### config.mk
export PLATFORM = ihp-sg13g2
export DESIGN_NAME = ccc_lock_sequencer_flat
export DESIGN_NICKNAME = d
export VERILOG_FILES = /design/src/rtl/ccc_lock_sequencer_if.sv /design/src/rtl/ccc_lock_sequencer.sv /design/src/flat_wrapper.sv
export SDC_FILE = /design/constraint.sdc
export NUM_CORES = 1
export LEC_CHECK = 0
export BUFFER_PORTS_ARGS = -buffer_cell sg13g2_buf_2
export CAP_MARGIN = 10
export CORE_ASPECT_RATIO = 0.75
export CORE_UTILIZATION = 50
export DETAILED_ROUTE_END_ITERATION = 10
export GPL_ROUTABILITY_DRIVEN = 1
export PLACE_DENSITY = 0.75
export SLEW_MARGIN = 20
export SYNTH_ARGS = -nofsm -noshare
export SYNTH_HDL_FRONTEND = slang
export SYNTH_SLANG_ARGS = --single-unit
### constraint.sdc
create_clock -name clk -period 3.7 [get_ports clk]
set_clock_uncertainty 0.15 [all_clocks]
set_input_delay 0.74 -clock clk [delete_from_list [all_inputs] [get_ports clk]]
set_output_delay 0.74 -clock clk [all_outputs]
set_load 0.01 [all_outputs]
### src/rtl/ccc_lock_sequencer_if.sv
// ----------------------------------------------------------------------------
// ccc_lock_sequencer_if
// Bundles the control, status and per-channel signals of ccc_lock_sequencer.
//   lock          : CCC lock, asynchronous to the sequencer clock
//   sw_rst        : request to re-run the bring-up sequence
//   div_ratio     : per-channel clock-enable ratio, channel i at [i*DIV_WIDTH +: DIV_WIDTH]
//   rst_out       : per-channel active-high reset
//   clk_en        : per-channel single-cycle clock-enable pulse
//   ready         : all channels released
//   lock_lost_cnt : saturating count of lock-loss events
//   state         : 0 WAIT_LOCK, 1 STABLE, 2 RELEASE, 3 RUN
// master = the side that drives lock/sw_rst/div_ratio; slave = the sequencer.
// ----------------------------------------------------------------------------
interface ccc_lock_sequencer_if #(
    parameter int NUM_CH    = 4,
    parameter int DIV_WIDTH = 8
);
    logic                        lock;
    logic                        sw_rst;
    logic [NUM_CH*DIV_WIDTH-1:0] div_ratio;
    logic [NUM_CH-1:0]           rst_out;
    logic [NUM_CH-1:0]           clk_en;
    logic                        ready;
    logic [7:0]                  lock_lost_cnt;
    logic [1:0]                  state;

    modport master (
        output lock, sw_rst, div_ratio,
        input  rst_out, clk_en, ready, lock_lost_cnt, state
    );

    modport slave (
        input  lock, sw_rst, div_ratio,
        output rst_out, clk_en, ready, lock_lost_cnt, state
    );
endinterface

### src/rtl/ccc_lock_sequencer.sv
// ----------------------------------------------------------------------------
// ccc_lock_sequencer
// Qualifies the CCC lock output and releases NUM_CH per-domain resets in
// ascending order, SEQ_GAP cycles apart, after LOCK_STABLE_CYCLES cycles of
// continuous synchronised lock. Each released channel gets a programmable
// clock-enable pulse. Lock losses after qualification are counted.
// Ports:
//   clk : CCC global clock, the only clock
//   rst : synchronous active-high reset, overrides everything
//   bus : ccc_lock_sequencer_if slave (lock, sw_rst, div_ratio in;
//         rst_out, clk_en, ready, lock_lost_cnt, state out)
// ----------------------------------------------------------------------------
module ccc_lock_sequencer #(
    parameter int NUM_CH             = 4,
    parameter int LOCK_STABLE_CYCLES = 1024,
    parameter int SEQ_GAP            = 16,
    parameter int DIV_WIDTH          = 8
) (
    input  logic                  clk,
    input  logic                  rst,
    ccc_lock_sequencer_if.slave   bus
);
    localparam logic [1:0] ST_WAIT_LOCK = 2'd0;
    localparam logic [1:0] ST_STABLE    = 2'd1;
    localparam logic [1:0] ST_RELEASE   = 2'd2;
    localparam logic [1:0] ST_RUN       = 2'd3;

    localparam int STAB_W = (LOCK_STABLE_CYCLES > 2) ? $clog2(LOCK_STABLE_CYCLES) : 1;
    localparam int GAP_W  = $clog2(SEQ_GAP + 1);
    localparam int CH_W   = 4;

    logic              lock_meta_reg, lock_s_reg;
    logic [1:0]        state_reg, state_next;
    logic [STAB_W-1:0] stab_cnt_reg, stab_cnt_next;
    logic [GAP_W-1:0]  gap_cnt_reg, gap_cnt_next;
    logic [CH_W-1:0]   ch_idx_reg, ch_idx_next;   // next channel to release
    logic [NUM_CH-1:0] rst_out_reg, rst_out_next;
    logic              ready_reg, ready_next;
    logic [7:0]        lost_cnt_reg, lost_cnt_next;
    logic [NUM_CH-1:0] clk_en_vec;

    // Two-flop synchroniser: nothing else looks at the raw lock input.
    always_ff @(posedge clk) begin
        if (rst) begin
            lock_meta_reg <= 1'b0;
            lock_s_reg    <= 1'b0;
        end else begin
            lock_meta_reg <= bus.lock;
            lock_s_reg    <= lock_meta_reg;
        end
    end

    always_comb begin
        state_next    = state_reg;
        stab_cnt_next = stab_cnt_reg;
        gap_cnt_next  = gap_cnt_reg;
        ch_idx_next   = ch_idx_reg;
        rst_out_next  = rst_out_reg;
        ready_next    = ready_reg;
        lost_cnt_next = lost_cnt_reg;

        if (bus.sw_rst && (state_reg != ST_WAIT_LOCK)) begin
            // Software restart wins over a coincident lock loss: no count.
            state_next   = ST_WAIT_LOCK;
            rst_out_next = '1;
            ready_next   = 1'b0;
        end else begin
            case (state_reg)
                ST_WAIT_LOCK: begin
                    rst_out_next = '1;
                    ready_next   = 1'b0;
                    if (lock_s_reg) begin
                        state_next    = ST_STABLE;
                        stab_cnt_next = '0;
                    end
                end
                ST_STABLE: begin
                    if (!lock_s_reg) begin
                        // Lock never qualified, so this is not a lock loss.
                        state_next = ST_WAIT_LOCK;
                    end else if (stab_cnt_reg == STAB_W'(LOCK_STABLE_CYCLES - 1)) begin
                        rst_out_next[0] = 1'b0;
                        gap_cnt_next    = '0;
                        ch_idx_next     = CH_W'(1);
                        if (NUM_CH == 1) begin
                            state_next = ST_RUN;
                            ready_next = 1'b1;
                        end else begin
                            state_next = ST_RELEASE;
                        end
                    end else begin
                        stab_cnt_next = stab_cnt_reg + STAB_W'(1);
                    end
                end
                default: begin  // ST_RELEASE and ST_RUN
                    if (!lock_s_reg) begin
                        state_next   = ST_WAIT_LOCK;
                        rst_out_next = '1;
                        ready_next   = 1'b0;
                        if (lost_cnt_reg != 8'hFF) begin
                            lost_cnt_next = lost_cnt_reg + 8'd1;
                        end
                    end else if (state_reg == ST_RELEASE) begin
                        if (gap_cnt_reg == GAP_W'(SEQ_GAP - 1)) begin
                            gap_cnt_next = '0;
                            for (int i = 0; i < NUM_CH; i++) begin
                                if (ch_idx_reg == CH_W'(i)) begin
                                    rst_out_next[i] = 1'b0;
                                end
                            end
                            ch_idx_next = ch_idx_reg + CH_W'(1);
                            if (ch_idx_reg == CH_W'(NUM_CH - 1)) begin
                                state_next = ST_RUN;
                                ready_next = 1'b1;
                            end
                        end else begin
                            gap_cnt_next = gap_cnt_reg + GAP_W'(1);
                        end
                    end
                end
            endcase
        end
    end

    always_ff @(posedge clk) begin
        if (rst) begin
            state_reg    <= ST_WAIT_LOCK;
            stab_cnt_reg <= '0;
            gap_cnt_reg  <= '0;
            ch_idx_reg   <= '0;
            rst_out_reg  <= '1;
            ready_reg    <= 1'b0;
            lost_cnt_reg <= 8'd0;
        end else begin
            state_reg    <= state_next;
            stab_cnt_reg <= stab_cnt_next;
            gap_cnt_reg  <= gap_cnt_next;
            ch_idx_reg   <= ch_idx_next;
            rst_out_reg  <= rst_out_next;
            ready_reg    <= ready_next;
            lost_cnt_reg <= lost_cnt_next;
        end
    end

    // Per-channel divider. While the channel is (or is about to be) in reset
    // the counter is held at 0 and the ratio tracks the input, so the value
    // in place at the release edge is the one used for the first period.
    // The enable is registered from the current count, so the first pulse
    // lands R+1 cycles after release and is killed on a reasserting edge.
    for (genvar gi = 0; gi < NUM_CH; gi++) begin : g_div
        logic [DIV_WIDTH-1:0] cnt_reg;
        logic [DIV_WIDTH-1:0] ratio_reg;
        logic                 en_reg;

        always_ff @(posedge clk) begin
            if (rst) begin
                cnt_reg   <= '0;
                ratio_reg <= '0;
                en_reg    <= 1'b0;
            end else if (rst_out_reg[gi] || rst_out_next[gi]) begin
                cnt_reg   <= '0;
                ratio_reg <= bus.div_ratio[gi*DIV_WIDTH +: DIV_WIDTH];
                en_reg    <= 1'b0;
            end else begin
                en_reg <= (cnt_reg == ratio_reg);
                if (cnt_reg == ratio_reg) begin
                    cnt_reg   <= '0;
                    ratio_reg <= bus.div_ratio[gi*DIV_WIDTH +: DIV_WIDTH];
                end else begin
                    cnt_reg <= cnt_reg + DIV_WIDTH'(1);
                end
            end
        end

        assign clk_en_vec[gi] = en_reg;
    end

    assign bus.rst_out       = rst_out_reg;
    assign bus.clk_en        = clk_en_vec;
    assign bus.ready         = ready_reg;
    assign bus.lock_lost_cnt = lost_cnt_reg;
    assign bus.state         = state_reg;
endmodule
### src/flat_wrapper.sv
// flat-port wrapper written by rule: the top's interface ports become plain ports
module ccc_lock_sequencer_flat 
#(
    parameter int NUM_CH             = 4,
    parameter int LOCK_STABLE_CYCLES = 1024,
    parameter int SEQ_GAP            = 16,
    parameter int DIV_WIDTH          = 8
)
  (clk, rst, bus_lock, bus_sw_rst, bus_div_ratio, bus_rst_out, bus_clk_en, bus_ready, bus_lock_lost_cnt, bus_state);
  ccc_lock_sequencer_if #(.NUM_CH(NUM_CH), .DIV_WIDTH(DIV_WIDTH)) bus_i ();
  input  logic clk;
  input  logic rst;
  input wire logic [$bits(bus_i.lock)-1:0] bus_lock;
  input wire logic [$bits(bus_i.sw_rst)-1:0] bus_sw_rst;
  input wire logic [$bits(bus_i.div_ratio)-1:0] bus_div_ratio;
  output wire logic [$bits(bus_i.rst_out)-1:0] bus_rst_out;
  output wire logic [$bits(bus_i.clk_en)-1:0] bus_clk_en;
  output wire logic [$bits(bus_i.ready)-1:0] bus_ready;
  output wire logic [$bits(bus_i.lock_lost_cnt)-1:0] bus_lock_lost_cnt;
  output wire logic [$bits(bus_i.state)-1:0] bus_state;
  assign bus_i.lock = bus_lock;
  assign bus_i.sw_rst = bus_sw_rst;
  assign bus_i.div_ratio = bus_div_ratio;
  assign bus_rst_out = bus_i.rst_out;
  assign bus_clk_en = bus_i.clk_en;
  assign bus_ready = bus_i.ready;
  assign bus_lock_lost_cnt = bus_i.lock_lost_cnt;
  assign bus_state = bus_i.state;
  ccc_lock_sequencer #(.NUM_CH(NUM_CH), .LOCK_STABLE_CYCLES(LOCK_STABLE_CYCLES), .SEQ_GAP(SEQ_GAP), .DIV_WIDTH(DIV_WIDTH)) u_core (.clk(clk), .rst(rst), .bus(bus_i));
endmodule
### ihp-sg13g2_excerpts/config.mk
# Excerpt of ihp-sg13g2/config.mk
# A value set with ?= is a default, which the design's own settings replace.
export DONT_USE_CELLS += \
sg13g2_lgcp_1 \
sg13g2_sighold \
sg13g2_slgcp_1 \
sg13g2_dfrbp_2
export MIN_ROUTING_LAYER    ?= Metal2
export MAX_ROUTING_LAYER    ?= Metal5
### ihp-sg13g2_excerpts/tech.lef
# Excerpt of ihp-sg13g2/lef/sg13g2_tech.lef
LAYER Metal2
  TYPE ROUTING ;
  DIRECTION VERTICAL ;
  PITCH 0.48 ;
  WIDTH 0.20 ;
END Metal2
LAYER Metal3
  TYPE ROUTING ;
  DIRECTION HORIZONTAL ;
  PITCH 0.42 ;
  WIDTH 0.20 ;
END Metal3
LAYER Metal4
  TYPE ROUTING ;
  DIRECTION VERTICAL ;
  PITCH 0.48 ;
  WIDTH 0.20 ;
END Metal4
LAYER Metal5
  TYPE ROUTING ;
  DIRECTION HORIZONTAL ;
  PITCH 0.42 ;
  WIDTH 0.20 ;
END Metal5
# Excerpt of ihp-sg13g2/lef/sg13g2_stdcell.lef
SITE CoreSite
  CLASS CORE ;
  SIZE 0.48 BY 3.78 ;
END CoreSite
### ihp-sg13g2_excerpts/setRC.tcl
# Excerpt of ihp-sg13g2/setRC.tcl
# Resistance in kohm and capacitance in pF, per um of wire. Final timing uses extracted values instead.
set_layer_rc -layer Metal2 -resistance 2.53519E-03 -capacitance 1.69121E-04
set_layer_rc -layer Metal3 -resistance 1.54329E-03 -capacitance 1.82832E-04
set_layer_rc -layer Metal4 -resistance 6.31424E-04 -capacitance 1.66454E-04
set_layer_rc -layer Metal5 -resistance 6.84051E-04 -capacitance 8.57431E-05
set_wire_rc -signal -resistance 2.07259E-03 -capacitance 1.73072E-04
set_wire_rc -clock -resistance 2.48603E-03 -capacitance 1.44812E-04
### ihp-sg13g2_excerpts/cells.lib
/* An excerpt, not the whole library; the values are those that the flow read. Cells: for some kinds
   of gate, the type with the most instances after synthesis (run 1). It also covers part of the
   worst setup path after layout (run 1). Delay tables are given for some arcs of that path. Further
   tables are examples, with their first few index points only. Everything else is left out. */
/* ihp-sg13g2/lib/sg13g2_stdcell_typ_1p20V_25C.lib */
library (sg13g2_stdcell_typ_1p20V_25C) {
  delay_model : table_lookup;
  capacitive_load_unit (1,pf);
  leakage_power_unit : "1pW";
  time_unit : "1ns";
  voltage_unit : "1V";
  nom_temperature : 25;
  nom_voltage : 1.2;
  operating_conditions (sg13g2_stdcell_typ_1p20V_25C) {
    process : 1;
    temperature : 25;
    voltage : 1.2;
  }
  lu_table_template (TIMING_DELAY_7x7ds1) {
    variable_1 : input_net_transition;
    variable_2 : total_output_net_capacitance;
  }
  power_lut_template (passive_POWER_7x1ds1) {
    variable_1 : input_transition_time;
  }
  cell (sg13g2_buf_2) {
    area : 9.072;
    pin (X) {
      direction : "output";
      function : "A";
      timing () {
        related_pin : "A";
        timing_sense : positive_unate;
        timing_type : combinational;
        cell_rise (TIMING_DELAY_7x7ds1) {
          index_1 ("0.0186, 0.0966, 0.174, 0.3294, 0.6408, 1.263, 2.5074");
          index_2 ("0.001, 0.0468, 0.078, 0.1296, 0.216, 0.36, 0.6");
          values ( \
            "0.0560683, 0.126202, 0.169967, 0.241918, 0.362315, 0.562233, 0.895548", \
            "0.0935084, 0.164723, 0.20844, 0.280341, 0.400506, 0.601202, 0.934418", \
            "0.117733, 0.190429, 0.234213, 0.306203, 0.42641, 0.626761, 0.960431", \
            "0.152792, 0.229717, 0.272788, 0.344359, 0.46425, 0.664215, 0.997503", \
            "0.200937, 0.287749, 0.330368, 0.401223, 0.520785, 0.719891, 1.05289", \
            "0.26609, 0.368462, 0.411913, 0.48229, 0.601108, 0.800279, 1.13212", \
            "0.354724, 0.48041, 0.528316, 0.600564, 0.719995, 0.917843, 1.24889" \
          );
        }
      }
    }
    pin (A) {
      direction : "input";
      capacitance : 0.00261926;
      rise_capacitance : 0.002663;
      fall_capacitance : 0.00257552;
    }
  }
  cell (sg13g2_dfrbpq_1) {
    area : 48.9888;
    cell_leakage_power : 510.516;
    pin (Q) {
      direction : "output";
      function : "IQ";
    }
    pin (CLK) {
      direction : "input";
      capacitance : 0.00276968;
      rise_capacitance : 0.00296935;
      fall_capacitance : 0.00253673;
      internal_power () {
        rise_power (passive_POWER_7x1ds1) {
          index_1 ("0.0186, 0.0966, 0.174");
          values ( \
            "0.0110468, 0.0106605, 0.0106869" \
          );
        }
      }
    }
    pin (D) {
      direction : "input";
      capacitance : 0.00141962;
      rise_capacitance : 0.00140953;
      fall_capacitance : 0.00142972;
    }
    pin (RESET_B) {
      direction : "input";
      capacitance : 0.00508666;
      rise_capacitance : 0.00509659;
      fall_capacitance : 0.00507838;
    }
    ff (IQ,IQN) {
      clear : "RESET_B'";
      clocked_on : "CLK";
      next_state : "D";
    }
  }
  cell (sg13g2_mux2_1) {
    area : 18.144;
    cell_leakage_power : 246.339;
    pin (X) {
      direction : "output";
      function : "(!S*A0)+(S*A1)";
      timing () {
        related_pin : "A0";
        timing_sense : positive_unate;
        timing_type : combinational;
        cell_fall (TIMING_DELAY_7x7ds1) {
          index_1 ("0.0186, 0.0966, 0.174, 0.3294, 0.6408, 1.263, 2.5074");
          index_2 ("0.001, 0.0234, 0.039, 0.0648, 0.108, 0.18, 0.3");
          values ( \
            "0.0971854, 0.171616, 0.209093, 0.267538, 0.363944, 0.523848, 0.790087", \
            "0.128783, 0.204304, 0.241968, 0.300432, 0.396833, 0.557041, 0.823281", \
            "0.152721, 0.23051, 0.268471, 0.327405, 0.423886, 0.583899, 0.850116", \
            "0.188436, 0.271403, 0.310242, 0.369712, 0.466601, 0.626813, 0.893201", \
            "0.238917, 0.332161, 0.371955, 0.432103, 0.529344, 0.689808, 0.956511", \
            "0.307178, 0.415934, 0.45792, 0.520382, 0.617178, 0.778138, 1.04525", \
            "0.401057, 0.532151, 0.580746, 0.646987, 0.747363, 0.908586, 1.17439" \
          );
        }
      }
    }
    pin (A0) {
      direction : "input";
      capacitance : 0.00278055;
      rise_capacitance : 0.00282301;
      fall_capacitance : 0.00273808;
    }
    pin (A1) {
      direction : "input";
      capacitance : 0.00288461;
      rise_capacitance : 0.0029269;
      fall_capacitance : 0.00284232;
    }
    pin (S) {
      direction : "input";
      capacitance : 0.00505031;
      rise_capacitance : 0.00509659;
      fall_capacitance : 0.00500403;
    }
  }
  cell (sg13g2_nand2_1) {
    area : 7.2576;
    cell_leakage_power : 81.2456;
    pin (Y) {
      direction : "output";
      function : "!(A*B)";
    }
    pin (A) {
      direction : "input";
      capacitance : 0.00288593;
      rise_capacitance : 0.00292764;
      fall_capacitance : 0.00284422;
    }
    pin (B) {
      direction : "input";
      capacitance : 0.00297812;
      rise_capacitance : 0.00309603;
      fall_capacitance : 0.0028602;
    }
  }
  cell (sg13g2_nor2b_1) {
    area : 9.072;
    cell_leakage_power : 130.258;
    pin (Y) {
      direction : "output";
      function : "!(A+!B_N)";
      timing () {
        related_pin : "A";
        timing_sense : negative_unate;
        timing_type : combinational;
        cell_fall (TIMING_DELAY_7x7ds1) {
          index_1 ("0.0186, 0.0966, 0.174, 0.3294, 0.6408, 1.263, 2.5074");
          index_2 ("0.001, 0.0234, 0.039, 0.0648, 0.108, 0.18, 0.3");
          values ( \
            "0.0218649, 0.0737125, 0.108211, 0.165156, 0.260477, 0.419347, 0.684112", \
            "0.0430792, 0.119788, 0.157283, 0.215415, 0.310776, 0.469645, 0.734273", \
            "0.0544813, 0.15415, 0.198173, 0.261727, 0.359744, 0.518857, 0.783385", \
            "0.0687593, 0.205549, 0.262289, 0.339516, 0.449647, 0.615229, 0.880707", \
            "0.0872191, 0.280762, 0.358065, 0.460062, 0.597672, 0.79008, 1.07372", \
            "0.108967, 0.384378, 0.495463, 0.635317, 0.822715, 1.06855, 1.40809", \
            "0.130693, 0.515384, 0.677396, 0.882971, 1.1426, 1.48354, 1.92662" \
          );
        }
      }
    }
    pin (A) {
      direction : "input";
      capacitance : 0.00292348;
      rise_capacitance : 0.00299738;
      fall_capacitance : 0.00284958;
    }
    pin (B_N) {
      direction : "input";
      capacitance : 0.00226593;
      rise_capacitance : 0.00229613;
      fall_capacitance : 0.00223574;
    }
  }
  cell (sg13g2_xor2_1) {
    area : 14.5152;
    cell_leakage_power : 184.817;
    pin (X) {
      direction : "output";
      function : "(A^B)";
    }
    pin (A) {
      direction : "input";
      capacitance : 0.00574527;
      rise_capacitance : 0.00581365;
      fall_capacitance : 0.00567688;
    }
    pin (B) {
      direction : "input";
      capacitance : 0.00513561;
      rise_capacitance : 0.00521677;
      fall_capacitance : 0.00505445;
    }
  }
}
After elaboration in Yosys (flattened, before gate mapping) --
Index checks and enable logic that the tools add are counted.
Word-level totals: register bits after elaboration 104, output and inout port bits 19, logic and storage cells 137
Operators by class: $add $sub $neg 8, bitwise logic cells 5, reductions and logical operators 31, eq/ne operators 23, muxes and demuxes 49
Operators with widths (count):
- 8-bit 2-to-1 mux | 8
- 8-bit by 1-bit adder with 8-bit output (second input constant) | 5
- 4-bit 2-to-1 mux | 9
- 8-bit equality test | 4
- 10-bit 2-to-1 mux | 3
- 5-bit 2-to-1 mux | 5
- 10-bit case mux with 2 select lines | 1
- 2-bit nonzero test | 8
- 5-bit AND reduction | 3
- 2-bit 2-to-1 mux | 7
- 3-bit inequality test (second input constant) | 4
- 4-bit inequality test (second input constant) | 3
- 2-bit OR reduction | 6
- 3-bit OR reduction | 4
- 10-bit by 1-bit adder with 10-bit output (second input constant) | 1
- 10-bit equality test (second input constant) | 1
- 1-bit 2-to-1 mux | 10
- 5-bit case mux with 2 select lines | 1
- 4-bit by 2-bit equality test with 1-bit output (second input constant) | 2
- 8-bit inequality test (second input constant) | 1
- 4-bit case mux with 2 select lines | 1
- 4-bit AND reduction | 2
- 2-bit by 1-bit inequality test with 1-bit output (second input constant) | 3
- 3-bit case mux with 2 select lines | 1
- other kinds (15) | 23

Logic depth before layout (Yosys ltp) --
Gate-level depths: netlist (run 1).
word-level depth 9, mapped depth 8, gate-level depth less buffers 4

Least setup slack after synthesis (run 1) --
OpenSTA, ideal clock, no wires.
kind input to register, from input bus_sw_rst, to register u_core.g_div[3].ratio_reg[0], setup slack 1.998 ns, stages 7, required time 3.428 ns, library setup time 0.122 ns, arrival 1.430 ns, path through buf_4 -> inv_1 -> buf_2 -> nand3_1 -> a21oi_1 -> buf_4 -> mux2_1
Between the ends: word-level cells in the longest chain between the ends 4, elaborated cells between the ends (all ways) 5, those cells by class 2 x mux; 3 x reduce/logical
Ends and longest elaborated chain:
- from (decl) | line flat_wrapper.sv:14 | input wire logic [$bits(bus_i.sw_rst)-1:0] bus_sw_rst;
- 1-bit logical AND * | line ccc_lock_sequencer.sv:62 | if (bus.sw_rst && (state_reg != ST_WAIT_LOCK)) begin
- 4-bit 2-to-1 mux * | line ccc_lock_sequencer.sv:62
- 1-bit logical OR * | line ccc_lock_sequencer.sv:160 | end else if (rst_out_reg[gi] || rst_out_next[gi]) begin
- 8-bit 2-to-1 mux or 2-bit nonzero test (tied branches)
- to (signal assigned) | line ccc_lock_sequencer.sv:162 | ratio_reg <= bus.div_ratio[gi*DIV_WIDTH +: DIV_WIDTH];
- to (signal assigned) | line ccc_lock_sequencer.sv:168 | ratio_reg <= bus.div_ratio[gi*DIV_WIDTH +: DIV_WIDTH];
- to (decl) | line ccc_lock_sequencer.sv:152 | logic [DIV_WIDTH-1:0] ratio_reg;
Every way passes the cells marked *; elsewhere a longest branch is shown, timed or not. A chain may end at the register's enable or synchronous reset.

The excerpt's cells in the synthesized netlist (run 1) --
Instances and area:
- dfrbpq_1 | count 104, area of all instances 5094.8 um^2
- nor2b_1 | count 80, area of all instances 725.8 um^2
- xor2_1 | count 44, area of all instances 638.7 um^2
- mux2_1 | count 38, area of all instances 689.5 um^2
- nand2_1 | count 32, area of all instances 232.2 um^2
- buf_2 | count 14, area of all instances 127.0 um^2
- types not in the excerpt (27) | count 291, area of all instances 2913.8 um^2
- all cells | count 603, area of all instances 10421.8 um^2

Slew, load and delay along the final worst setup path (run 1) --
With extracted wires. A load is pins plus wire; the timer also models wire resistance, so a delay can differ from the table's value at that load.
Start of the path: kind input to register, input arrival 0.7400 ns
Arcs:
- buf_2 | arc A->X, edge in and out rise->rise, wire delay to the input 0.0000 ns, slew at the input 0.0001 ns, load 0.0066 pF, arc delay 0.0557 ns
- buf_1 | arc A->X, edge in and out rise->rise, wire delay to the input 0.0000 ns, slew at the input 0.0243 ns, load 0.0402 pF, arc delay 0.1644 ns
- buf_1 | arc A->X, edge in and out rise->rise, wire delay to the input 0.0006 ns, slew at the input 0.1689 ns, load 0.0418 pF, arc delay 0.2203 ns
- buf_1 | arc A->X, edge in and out rise->rise, wire delay to the input 0.0009 ns, slew at the input 0.1757 ns, load 0.0320 pF, arc delay 0.1948 ns
- buf_1 | arc A->X, edge in and out rise->rise, wire delay to the input 0.0005 ns, slew at the input 0.1367 ns, load 0.0308 pF, arc delay 0.1808 ns
- buf_1 | arc A->X, edge in and out rise->rise, wire delay to the input 0.0002 ns, slew at the input 0.1316 ns, load 0.0335 pF, arc delay 0.1868 ns
- nor2b_1 | arc A->Y, edge in and out rise->fall, wire delay to the input 0.0004 ns, slew at the input 0.1423 ns, load 0.0049 pF, arc delay 0.0655 ns
- mux2_1 | arc A0->X, edge in and out fall->fall, wire delay to the input 0.0001 ns, slew at the input 0.0438 ns, load 0.0059 pF, arc delay 0.1238 ns
At the end point: arrival 1.9350 ns, required time 3.7244 ns, setup slack 1.7894 ns

==> run_results.csv, run 1 <==
group,metric,value,unit
timing,fin_ws,1.79,ns
floorplan,ios,55,
critical_path,reg2reg_depth,5,
synthesis,synth.most_common_cell,"dfrbpq_1",
clock_network,cts_setup_buffers,0,
critical_path,path_cells,"buf_2 -> buf_1 -> buf_1 -> buf_1 -> buf_1 -> buf_1 -> nor2b_1 -> mux2_1",
synthesis,synth.cells.most_frequent,"dfrbpq_1, nor2b_1, nor2_1, xor2_1, mux2_1",
hold_path,hold_class,"reg2reg",
placed_design,dp_cells,740,
timing,drv_slew,0,
timing,slew-limit-headroom,80.2,%
clock_network,ctsRootBufferMaster,"buf_8",
critical_path,cp-end-kind,"flip-flop",
global_routing,grt_max_degree,17,
global_routing,first_global_vias,4633,
global_routing,antenna_found_initial,0,
clock_network,cts_buffer_depth,2,
synthesis,ys_ff_latch,104,
synthesis,syn_inst,603,
finish,fin_util,60.5,%
critical_path,crit_type,"in2reg",
route,remaining_drc_errors,0,
clock_network,cts_resized,0,
route,num_vias,4351,
synthesis,synth_warnings,1,
placed_design,port_buffers,54,
global_routing,grt_pass1_wl,28.9,mm
floorplan,coreArea,0.0201,mm²
placed_design,dp_hpwl,13.6,mm
synthesis,synth_top_area_cell,"dfrbpq_1",
route,wl,17.6,mm
floorplan,start_util,51.9,%
timing,rsz0062_at_grt,"no",
critical_path,regToRegSetupSlack,1.98,ns
hold_path,whs_path_depth,1,
finish,drive_above_1_share,9.93,%
synthesis,seq_area_frac_synth,48.9,%
synthesis,synthTopCellsByArea,"dfrbpq_1, nor2b_1, mux2_1, xor2_1, nor2_1",
route,drtIter0Drc,232,
timing,finalHoldViolCount,0,
timing,finalSetupViolations,0,
critical_path,crit_path_start_kind,"primary input",
global_routing,track_usage,7.63,%
power,powerDensity,216,mW/mm²
timing,whs,0.108,ns
floorplan,nWellTaps,0,
synthesis,synth_top_cell_area_share,48.9,%
power,power.leakage,562,nW
route,detail_route.vias_per_cell,5.69,
clock_network,path_clk_slew,0.03,ns
critical_path,cp.arrival,1.94,ns
critical_path,cp_common_cell,"buf_1",
timing,fmax,523,MHz
synthesis,syn-cell-area,0.0104,mm²
route,ant_nets,0,
finish,syn2layout_area_growth,16.7,%
power,ir_worst_vdd,0.00299,V
status,violations,"fanout limit",
timing,tns,0,ns
clock_network,cts_sinks,104,
placed_design,dp_slack,1.49,ns
global_routing,overflow,0,
clock_network,hold_buffers,0,
finish,fin_cells,765,
timing,period_minus_slack,1.91,ns
route,post_drt_wl_per_cell,23.1,µm
floorplan,die_width,202,µm
floorplan,die-area,0.0323,mm²
route,dr.pass1.iters,4,
finish,layout.nets,795,
timing,fin_crit_sh,51.6,%
clock_network,cts.htree.levels,4,
timing,drv_fanout,1,
critical_path,cp.required,3.72,ns
synthesis,synthFlopType,"dfrbpq_1",
critical_path,slowest_stage,"buf_1",
clock_network,cts_buffers,17,
floorplan,die_height,160,µm
synthesis,avgSynthCellArea,17.3,µm²
placed_design,gp_congestion,0.517,
synthesis,synth_cell_types,33,
job,max-cap-violations,0,
critical_path,critPathMaxStageDelay,0.22,ns
critical_path,critPathMaxFanout,8,
finish,diodes,0,
status,status,"finished, violations left",
clock_network,tritoncts,"done",
timing,worst_slew_pin_slew,0.496,ns
clock_network,insertion_delay,0.30,ns
floorplan,rows,32,
[placed cells by master (no fill, tap or decap)]
cell type  netlist  final
buf_16           0     16
dfrbpq_1       104    104
and2_1           6      6
nor2_1          50     50
nand2b_1         8      8
xor2_1          44     44
nor2_2           1      1
o21ai_1         18     18
nand2b_2         2      2
nand2_1         32     32
buf_1           23     29
a21oi_1         16     16
nor2b_1         80     80
nor3_1           7      7
buf_8            4      1
a21o_1           9      9
xnor2_1         17     17
or4_1            3      3
nand3b_1         1      1
mux2_1          38     38
a221oi_1        11     11
nand3_1         23     23
or3_1            1      1
buf_2           14     54
tiehi            1    104
nand4_1         22     22
a22oi_1          4      4
and4_1          11     11
inv_1           21     29
and3_1           4      4
or2_1            4      4
nor4_1          14     14
nor3_2           2      2
[critical path, delay by kind of cell]
family / cells / cell delay [ns]
AND/OR/NAND/NOR: 1 / 0.07
buffers and inverters: 6 / 1.00
multiplexers: 1 / 0.12
[cell families (layout without fill, tap and decap cells)]
logic type | after synthesis | after routing | share of synthesized area [%]
other | 1 | 104 | 0.0696
DFF | 104 | 104 | 48.9
buffers and inverters | 70 | 129 | 5.94
and+or+nand+nor | 271 | 271 | 24.0
AOI/OAI and AO/OA | 58 | 58 | 6.00
muxes | 38 | 38 | 6.62
xor gates and xnor gates | 61 | 61 | 8.50
[report_power, final]
part | switching (mW) | internal [mW]
clock | 0.331 | 0.654
sequential | 0.0101 | 1.54
combinational | 0.0510 | 0.0474
total | 0.392 | 2.24
[routing by layer]
layer   track usage (%)  part of all wire [%]  vias up  routed length, µm
Metal1                -                     -     2327                  -
Metal2             19.3                    53     1926               9390
Metal3             12.0                    44       98               7750
Metal4           0.0969                   2.9        0                504
Metal5                0                     0        -                  0
[per-stage QoR]
stage | total power [mW] | cell area, µm²
after detailed placement | 1.65 | 11400
after global routing | 2.70 | 12200
after global placement | 1.65 | 11400
after floorplan | 1.63 | 11200
final | 2.63 | 12200
after CTS | 2.65 | 12200
[final timing paths]
check,from,end
setup / recovery,rst,u_core.g_div[0].ratio_reg[7]
hold / removal,u_core.lock_meta_reg,u_core.lock_s_reg
setup reg to reg,u_core.lock_s_reg,u_core.g_div[0].ratio_reg[7]
hold reg to reg,u_core.lock_meta_reg,u_core.lock_s_reg
[area by class of cell]
cell class / instances / area, µm²
Fill cell: 1024 / 7930
Sequential cell: 104 / 5090
Multi-Input combinational cell: 428 / 4700
Tie cell: 104 / 755
Clock buffer: 17 / 749
Timing Repair Buffer: 83 / 700
Inverter: 21 / 114
Clock inverter: 8 / 43.5
No activity file was read; power rests on OpenSTA's default activity.
==> run 2: changes to the inputs <==
--- a/config.mk
+++ b/config.mk
@@ -11,7 +11,7 @@
 export CORE_UTILIZATION = 50
 export DETAILED_ROUTE_END_ITERATION = 10
 export GPL_ROUTABILITY_DRIVEN = 1
-export PLACE_DENSITY = 0.75
+export PLACE_DENSITY = 0.77
 export SLEW_MARGIN = 20
 export SYNTH_ARGS = -nofsm -noshare
 export SYNTH_HDL_FRONTEND = slang
==> constraint.sdc (replaced) <==
create_clock -name clk -period 1.7 [get_ports clk]
set_clock_uncertainty 0.15 [all_clocks]
set_input_delay 0.34 -clock clk [delete_from_list [all_inputs] [get_ports clk]]
set_output_delay 0.34 -clock clk [all_outputs]
set_load 0.01 [all_outputs]
==> run 2 against run 1 <==
Compared with the run above:
- the run still ends with fanout limit unresolved
- first-iteration DRC count increased by 6.9%
- worst setup slack got worse by 1.6 ns
- global-route usage fell by 0.16 points
- wire length fell by 1.4%
- sequential cell count unchanged
- design area increased by 0.51%
- cell count increased by 1.0%
- register-to-register slack lost 1.8 ns
- sequential power grew 120%
- clock-buffer cell count did not move
- sequential share of layout area decreased by 0.21 points
- clock power up 120%
- largest power group unchanged
- highest routed layer unchanged
==> run_results.csv, run 2 (synthesized netlist as in run 1, its figures left out) <==
group,metric,value,unit
power,p_int,4.87,mW
timing,finalSetupViolations,0,
clock_network,hold_buffers,0,
floorplan,ios,55,
floorplan,rows,32,
clock_network,cts.htree.levels,4,
route,wl,17.4,mm
floorplan,nWellTaps,0,
timing,period_minus_slack,1.53,ns
finish,layout.nets,803,
global_routing,first_global_vias,4448,
route,num_vias,4301,
clock_network,cts_buffers,17,
timing,fin_crit_sh,90.2,%
global_routing,grt_max_degree,17,
power,powerDensity,467,mW/mm²
floorplan,die_height,160,µm
critical_path,critPathMaxFanout,8,
critical_path,crit_path_start_kind,"flip-flop",
placed_design,dp_hpwl,13.7,mm
route,drt-metal2-wl,9.36,mm
placed_design,dp_cells,748,
critical_path,cp-end-kind,"flip-flop",
clock_network,cts_sinks,104,
route,drtIter0Drc,248,
global_routing,overflow,0,
power,p_seq_share,58.9,%
route,ant_nets,0,
finish,drive_above_1_share,10.1,%
clock_network,cts_resized,0,
finish,fillers,1036,
finish,diodes,0,
status,status,"finished, violations left",
power,combPwrFrac,3.8,%
route,detail_route.vias_per_cell,5.56,
job,max-cap-violations,0,
floorplan,coreArea,0.0201,mm²
timing,drv_fanout,1,
timing,fin_ws,0.167,ns
timing,finalHoldViolCount,0,
finish,fin_area,0.0122,mm²
hold_path,hold_class,"in2reg",
power,power.leakage,556,nW
timing,tns,0,ns
clock_network,cts_buffer_depth,2,
clock_network,path_clk_slew,0.03,ns
finish,layout_common_cells,"dfrbpq_1, tiehi, nor2b_1, buf_2, nor2_1",
clock_network,cts_setup_buffers,0,
clock_network,tritoncts,"done",
floorplan,die-area,0.0323,mm²
route,remaining_drc_errors,0,
power,ir_worst_vdd,0.00611,V
route,dr.pass1.iters,4,
global_routing,grt_pass1_wl,28.2,mm
finish,fin_cells,773,
critical_path,regToRegSetupSlack,0.17,ns
route,post_drt_wl_per_cell,22.5,µm
power,pwr-share-clk,37.3,%
global_routing,track_usage,7.47,%
placed_design,place_area,0.0114,mm²
placed_design,dp_slack,0.132,ns
power,swShare,14.7,%
placed_design,port_buffers,54,
route,wl_metal3,7.48,mm
clock_network,insertion_delay,0.30,ns
critical_path,cp.required,1.74,ns
status,violations,"fanout limit",
timing,worst_slew_pin_slew,0.368,ns
route,wl_metal4,572,µm
placed_design,gp_congestion,0.492,
power,netSwitchingPower,839,µW
critical_path,crit_type,"reg2reg",
finish,fin_util,60.8,%
global_routing,antenna_found_initial,0,
timing,rsz0062_at_grt,"no",
timing,slew-limit-headroom,85.3,%
floorplan,start_util,51.9,%
clock_network,ctsRootBufferMaster,"buf_8",
critical_path,cp.arrival,1.57,ns
finish,syn2layout_area_growth,17.3,%
timing,fmax,652,MHz
floorplan,die_width,202,µm
timing,drv_slew,0,
run 2: path summary, 6_finish.rpt:
kind                               start                    to  cells past startpoint
setup / recovery  u_core.stab_cnt_reg[7]  u_core.ch_idx_reg[0]                      5
hold / removal                  bus_lock  u_core.lock_meta_reg                      2
setup reg to reg  u_core.stab_cnt_reg[7]  u_core.ch_idx_reg[0]                      5
hold reg to reg     u_core.lock_meta_reg     u_core.lock_s_reg                      1
run 2: area by class of cell:
class | count | area, µm² | area share [%]
clock buffers | 17 | 749 | 6.13
tie cells | 104 | 755 | 6.18
repair buffers | 91 | 762 | 6.24
clock inverters | 8 | 43.5 | 0.356
flip-flops and latches | 104 | 5090 | 41.7
inverters | 21 | 114 | 0.935
multi-input cells | 428 | 4700 | 38.5
run 2: metal layers:
layer | part of all wire (%) | vias up | track usage (%)
Metal3 | 43 | 83 | 11.4
Metal5 | 0 | - | 0
Metal2 | 54 | 1871 | 19.5
Metal4 | 3.3 | 0 | 0
Metal1 | - | 2347 | -
run 2: power by group through the flow:
stage               sequential [mW]  combinational [mW]  clock (mW)
finish                         3.36               0.218        2.13
global route                   3.36               0.243        2.26
CTS                            3.36               0.214        2.16
detailed placement             3.39               0.211           0
global placement               3.39               0.203           0
floorplan                      3.38               0.157           0
run 2: worst max-delay path: stages (launching register included):
cell      delay [ns]
dfrbpq_1        0.25
nand4_1         0.24
or3_1           0.28
o21ai_1         0.14
buf_1           0.21
a21o_1          0.15
run 2: through the flow:
step,power (mW),hold WS [ns]
after floorplan,3.54,0.0964
after global placement,3.59,0.103
after detailed placement,3.60,0.104
after CTS,5.74,0.0321
after global routing,5.87,0.0206
final,5.71,0.0454
==> run 3: changes to the inputs <==
--- a/config.mk
+++ b/config.mk
@@ -8,10 +8,10 @@
 export BUFFER_PORTS_ARGS = -buffer_cell sg13g2_buf_2
 export CAP_MARGIN = 10
 export CORE_ASPECT_RATIO = 0.75
-export CORE_UTILIZATION = 50
+export CORE_UTILIZATION = 35
 export DETAILED_ROUTE_END_ITERATION = 10
 export GPL_ROUTABILITY_DRIVEN = 1
-export PLACE_DENSITY = 0.77
+export PLACE_DENSITY = 0.58
 export SLEW_MARGIN = 20
 export SYNTH_ARGS = -nofsm -noshare
 export SYNTH_HDL_FRONTEND = slang
==> run 3 against run 2 <==
Compared with the run above:
- the run still ends with fanout limit unresolved
- design area grew 0.28%
- utilization shrank 19 points
- sequential cell count is the same
- largest power group unchanged
==> run_results.csv, run 3 (synthesized netlist as in run 1, its figures left out) <==
group,metric,value,unit
power,swShare,15.0,%
clock_network,cts_resized,0,
finish,multi_input_area,0.00470,mm²
finish,fin_area,0.0123,mm²
floorplan,die-area,0.0432,mm²
critical_path,critical_path.top_delay_family,"simple AND/OR/NAND/NOR gates",
route,wl,18.2,mm
critical_path,critPathMaxStageDelay,0.27,ns
finish,layout.nets,805,
hold_path,hold_class,"in2reg",
route,remaining_drc_errors,0,
status,violations,"fanout limit",
floorplan,ios,55,
power,pwr-share-clk,37.6,%
clock_network,hold_buffers,0,
status,status,"finished, violations left",
power,power.leakage,1120,nW
critical_path,crit_path_start_kind,"flip-flop",
timing,rsz0062_at_grt,"no",
global_routing,track_usage,5.88,%
timing,period_minus_slack,1.54,ns
clock_network,ctsRootBufferMaster,"buf_8",
power,p_seq_share,58.7,%
power,combPwrFrac,3.8,%
placed_design,dp_cells,750,
floorplan,die_height,184,µm
clock_network,path_clk_slew,0.03,ns
timing,drv_fanout,1,
clock_network,insertion_delay,0.30,ns
placed_design,dp_hpwl,14.3,mm
finish,layout_common_cells,"dfrbpq_1, tiehi, nor2b_1, buf_2, nor2_1",
global_routing,first_global_vias,4603,
timing,fmax,648,MHz
finish,fin_util,41.8,%
route,detail_route.vias_per_cell,5.63,
critical_path,path_cells,"nand4_1 -> or3_1 -> o21ai_1 -> buf_2 -> a221oi_1",
job,max-cap-violations,0,
floorplan,rows,39,
finish,diodes,0,
global_routing,overflow,0,
route,drtIter0Drc,236,
clock_network,tritoncts,"done",
finish,drive_above_1_share,10.5,%
clock_network,cts_buffers,17,
timing,drv_slew,0,
critical_path,cp.required,1.72,ns
critical_path,cp-end-kind,"flip-flop",
placed_design,place_area,0.0115,mm²
placed_design,port_buffers,54,
critical_path,slowest_stage,"o21ai_1",
power,powerDensity,468,mW/mm²
route,dr.pass1.iters,4,
finish,fin_cells,775,
timing,slew-limit-headroom,85.4,%
power,ir_worst_vdd,0.00906,V
global_routing,grt_pass1_wl,29.5,mm
timing,finalSetupViolations,0,
timing,tns,0,ns
global_routing,grt_max_degree,17,
floorplan,coreArea,0.0293,mm²
global_routing,antenna_found_initial,0,
critical_path,critPathMaxFanout,7,
clock_network,cts.htree.levels,4,
floorplan,nWellTaps,0,
power,totalPowerFinal,5.73,mW
power,p_int,4.87,mW
power,netSwitchingPower,859,µW
clock_network,cts_setup_buffers,0,
clock_network,cts_sinks,104,
critical_path,crit_type,"reg2reg",
placed_design,gp_congestion,0.488,
route,post_drt_wl_per_cell,23.5,µm
floorplan,die_width,234,µm
route,ant_nets,0,
timing,finalHoldViolCount,0,
floorplan,start_util,35.6,%
finish,ff_latch_area,0.00509,mm²
critical_path,crit_buf_inv,1,
clock_network,cts_buffer_depth,2,
critical_path,cp.arrival,1.56,ns
route,num_vias,4360,
timing,fin_crit_sh,90.8,%
timing,worst_slew_pin_slew,0.366,ns
finish,fillers,1812,
finish,syn2layout_area_growth,17.6,%
[run 3: cell types whose count changed in the layout (fill, tap and decap cells not counted)]
cell	delta
buf_1	-1
buf_8	+1
buf_2	+2
[run 3: final timing paths]
check,from,endpoint,slack (ns),cells after the start
max,u_core.stab_cnt_reg[7],u_core.ch_idx_reg[1],0.16,5
min,bus_lock,u_core.lock_meta_reg,0.05,2
max reg2reg,u_core.stab_cnt_reg[7],u_core.ch_idx_reg[1],0.16,5
min reg2reg,u_core.lock_meta_reg,u_core.lock_s_reg,0.12,1
[run 3: power groups by stage]
stage	Clock [mW]	Combinational [mW]	Sequential, mW
3_3_place_gp	0	0.208	3.39
5_1_grt	2.31	0.242	3.36
3_5_place_dp	0	0.212	3.39
6_report	2.15	0.216	3.36
4_1_cts	2.21	0.213	3.36
2_1_floorplan	0	0.157	3.38
[run 3: cell type report]
class                      instances  share of cell area [%]
sequential                       104                    41.6
multi-input combinational        428                    38.4
timing repair buffer              93                    6.50
tie                              104                    6.16
clock buffer                      17                    6.11
inverter                          21                   0.933
clock inverter                     8                   0.355
[run 3: routing by layer]
layer	wire, µm	track usage, %	part of all wire [%]	vias up
Metal1	-	-	-	2353
Metal2	9710	14.4	53	1925
Metal4	313	0.102	1.7	2
Metal5	12	0	0.066	-
Metal3	8170	9.58	45	80
[run 3: through the flow]
| step | setup WS [ns] | hold slack (ns) |
|---|---|---|
| floorplan | 0.398 | 0.0964 |
| global placement | 0.156 | 0.115 |
| detailed placement | 0.135 | 0.114 |
| CTS | 0.142 | 0.0448 |
| global route | 0.0156 | 0.0298 |
| finish | 0.157 | 0.0532 |
[run 3: worst register-to-register path: stages, from the launching register on]
cell and delay, ns:
dfrbpq_1 0.25, nand4_1 0.26, or3_1 0.22, o21ai_1 0.27, buf_2 0.18, a221oi_1 0.08
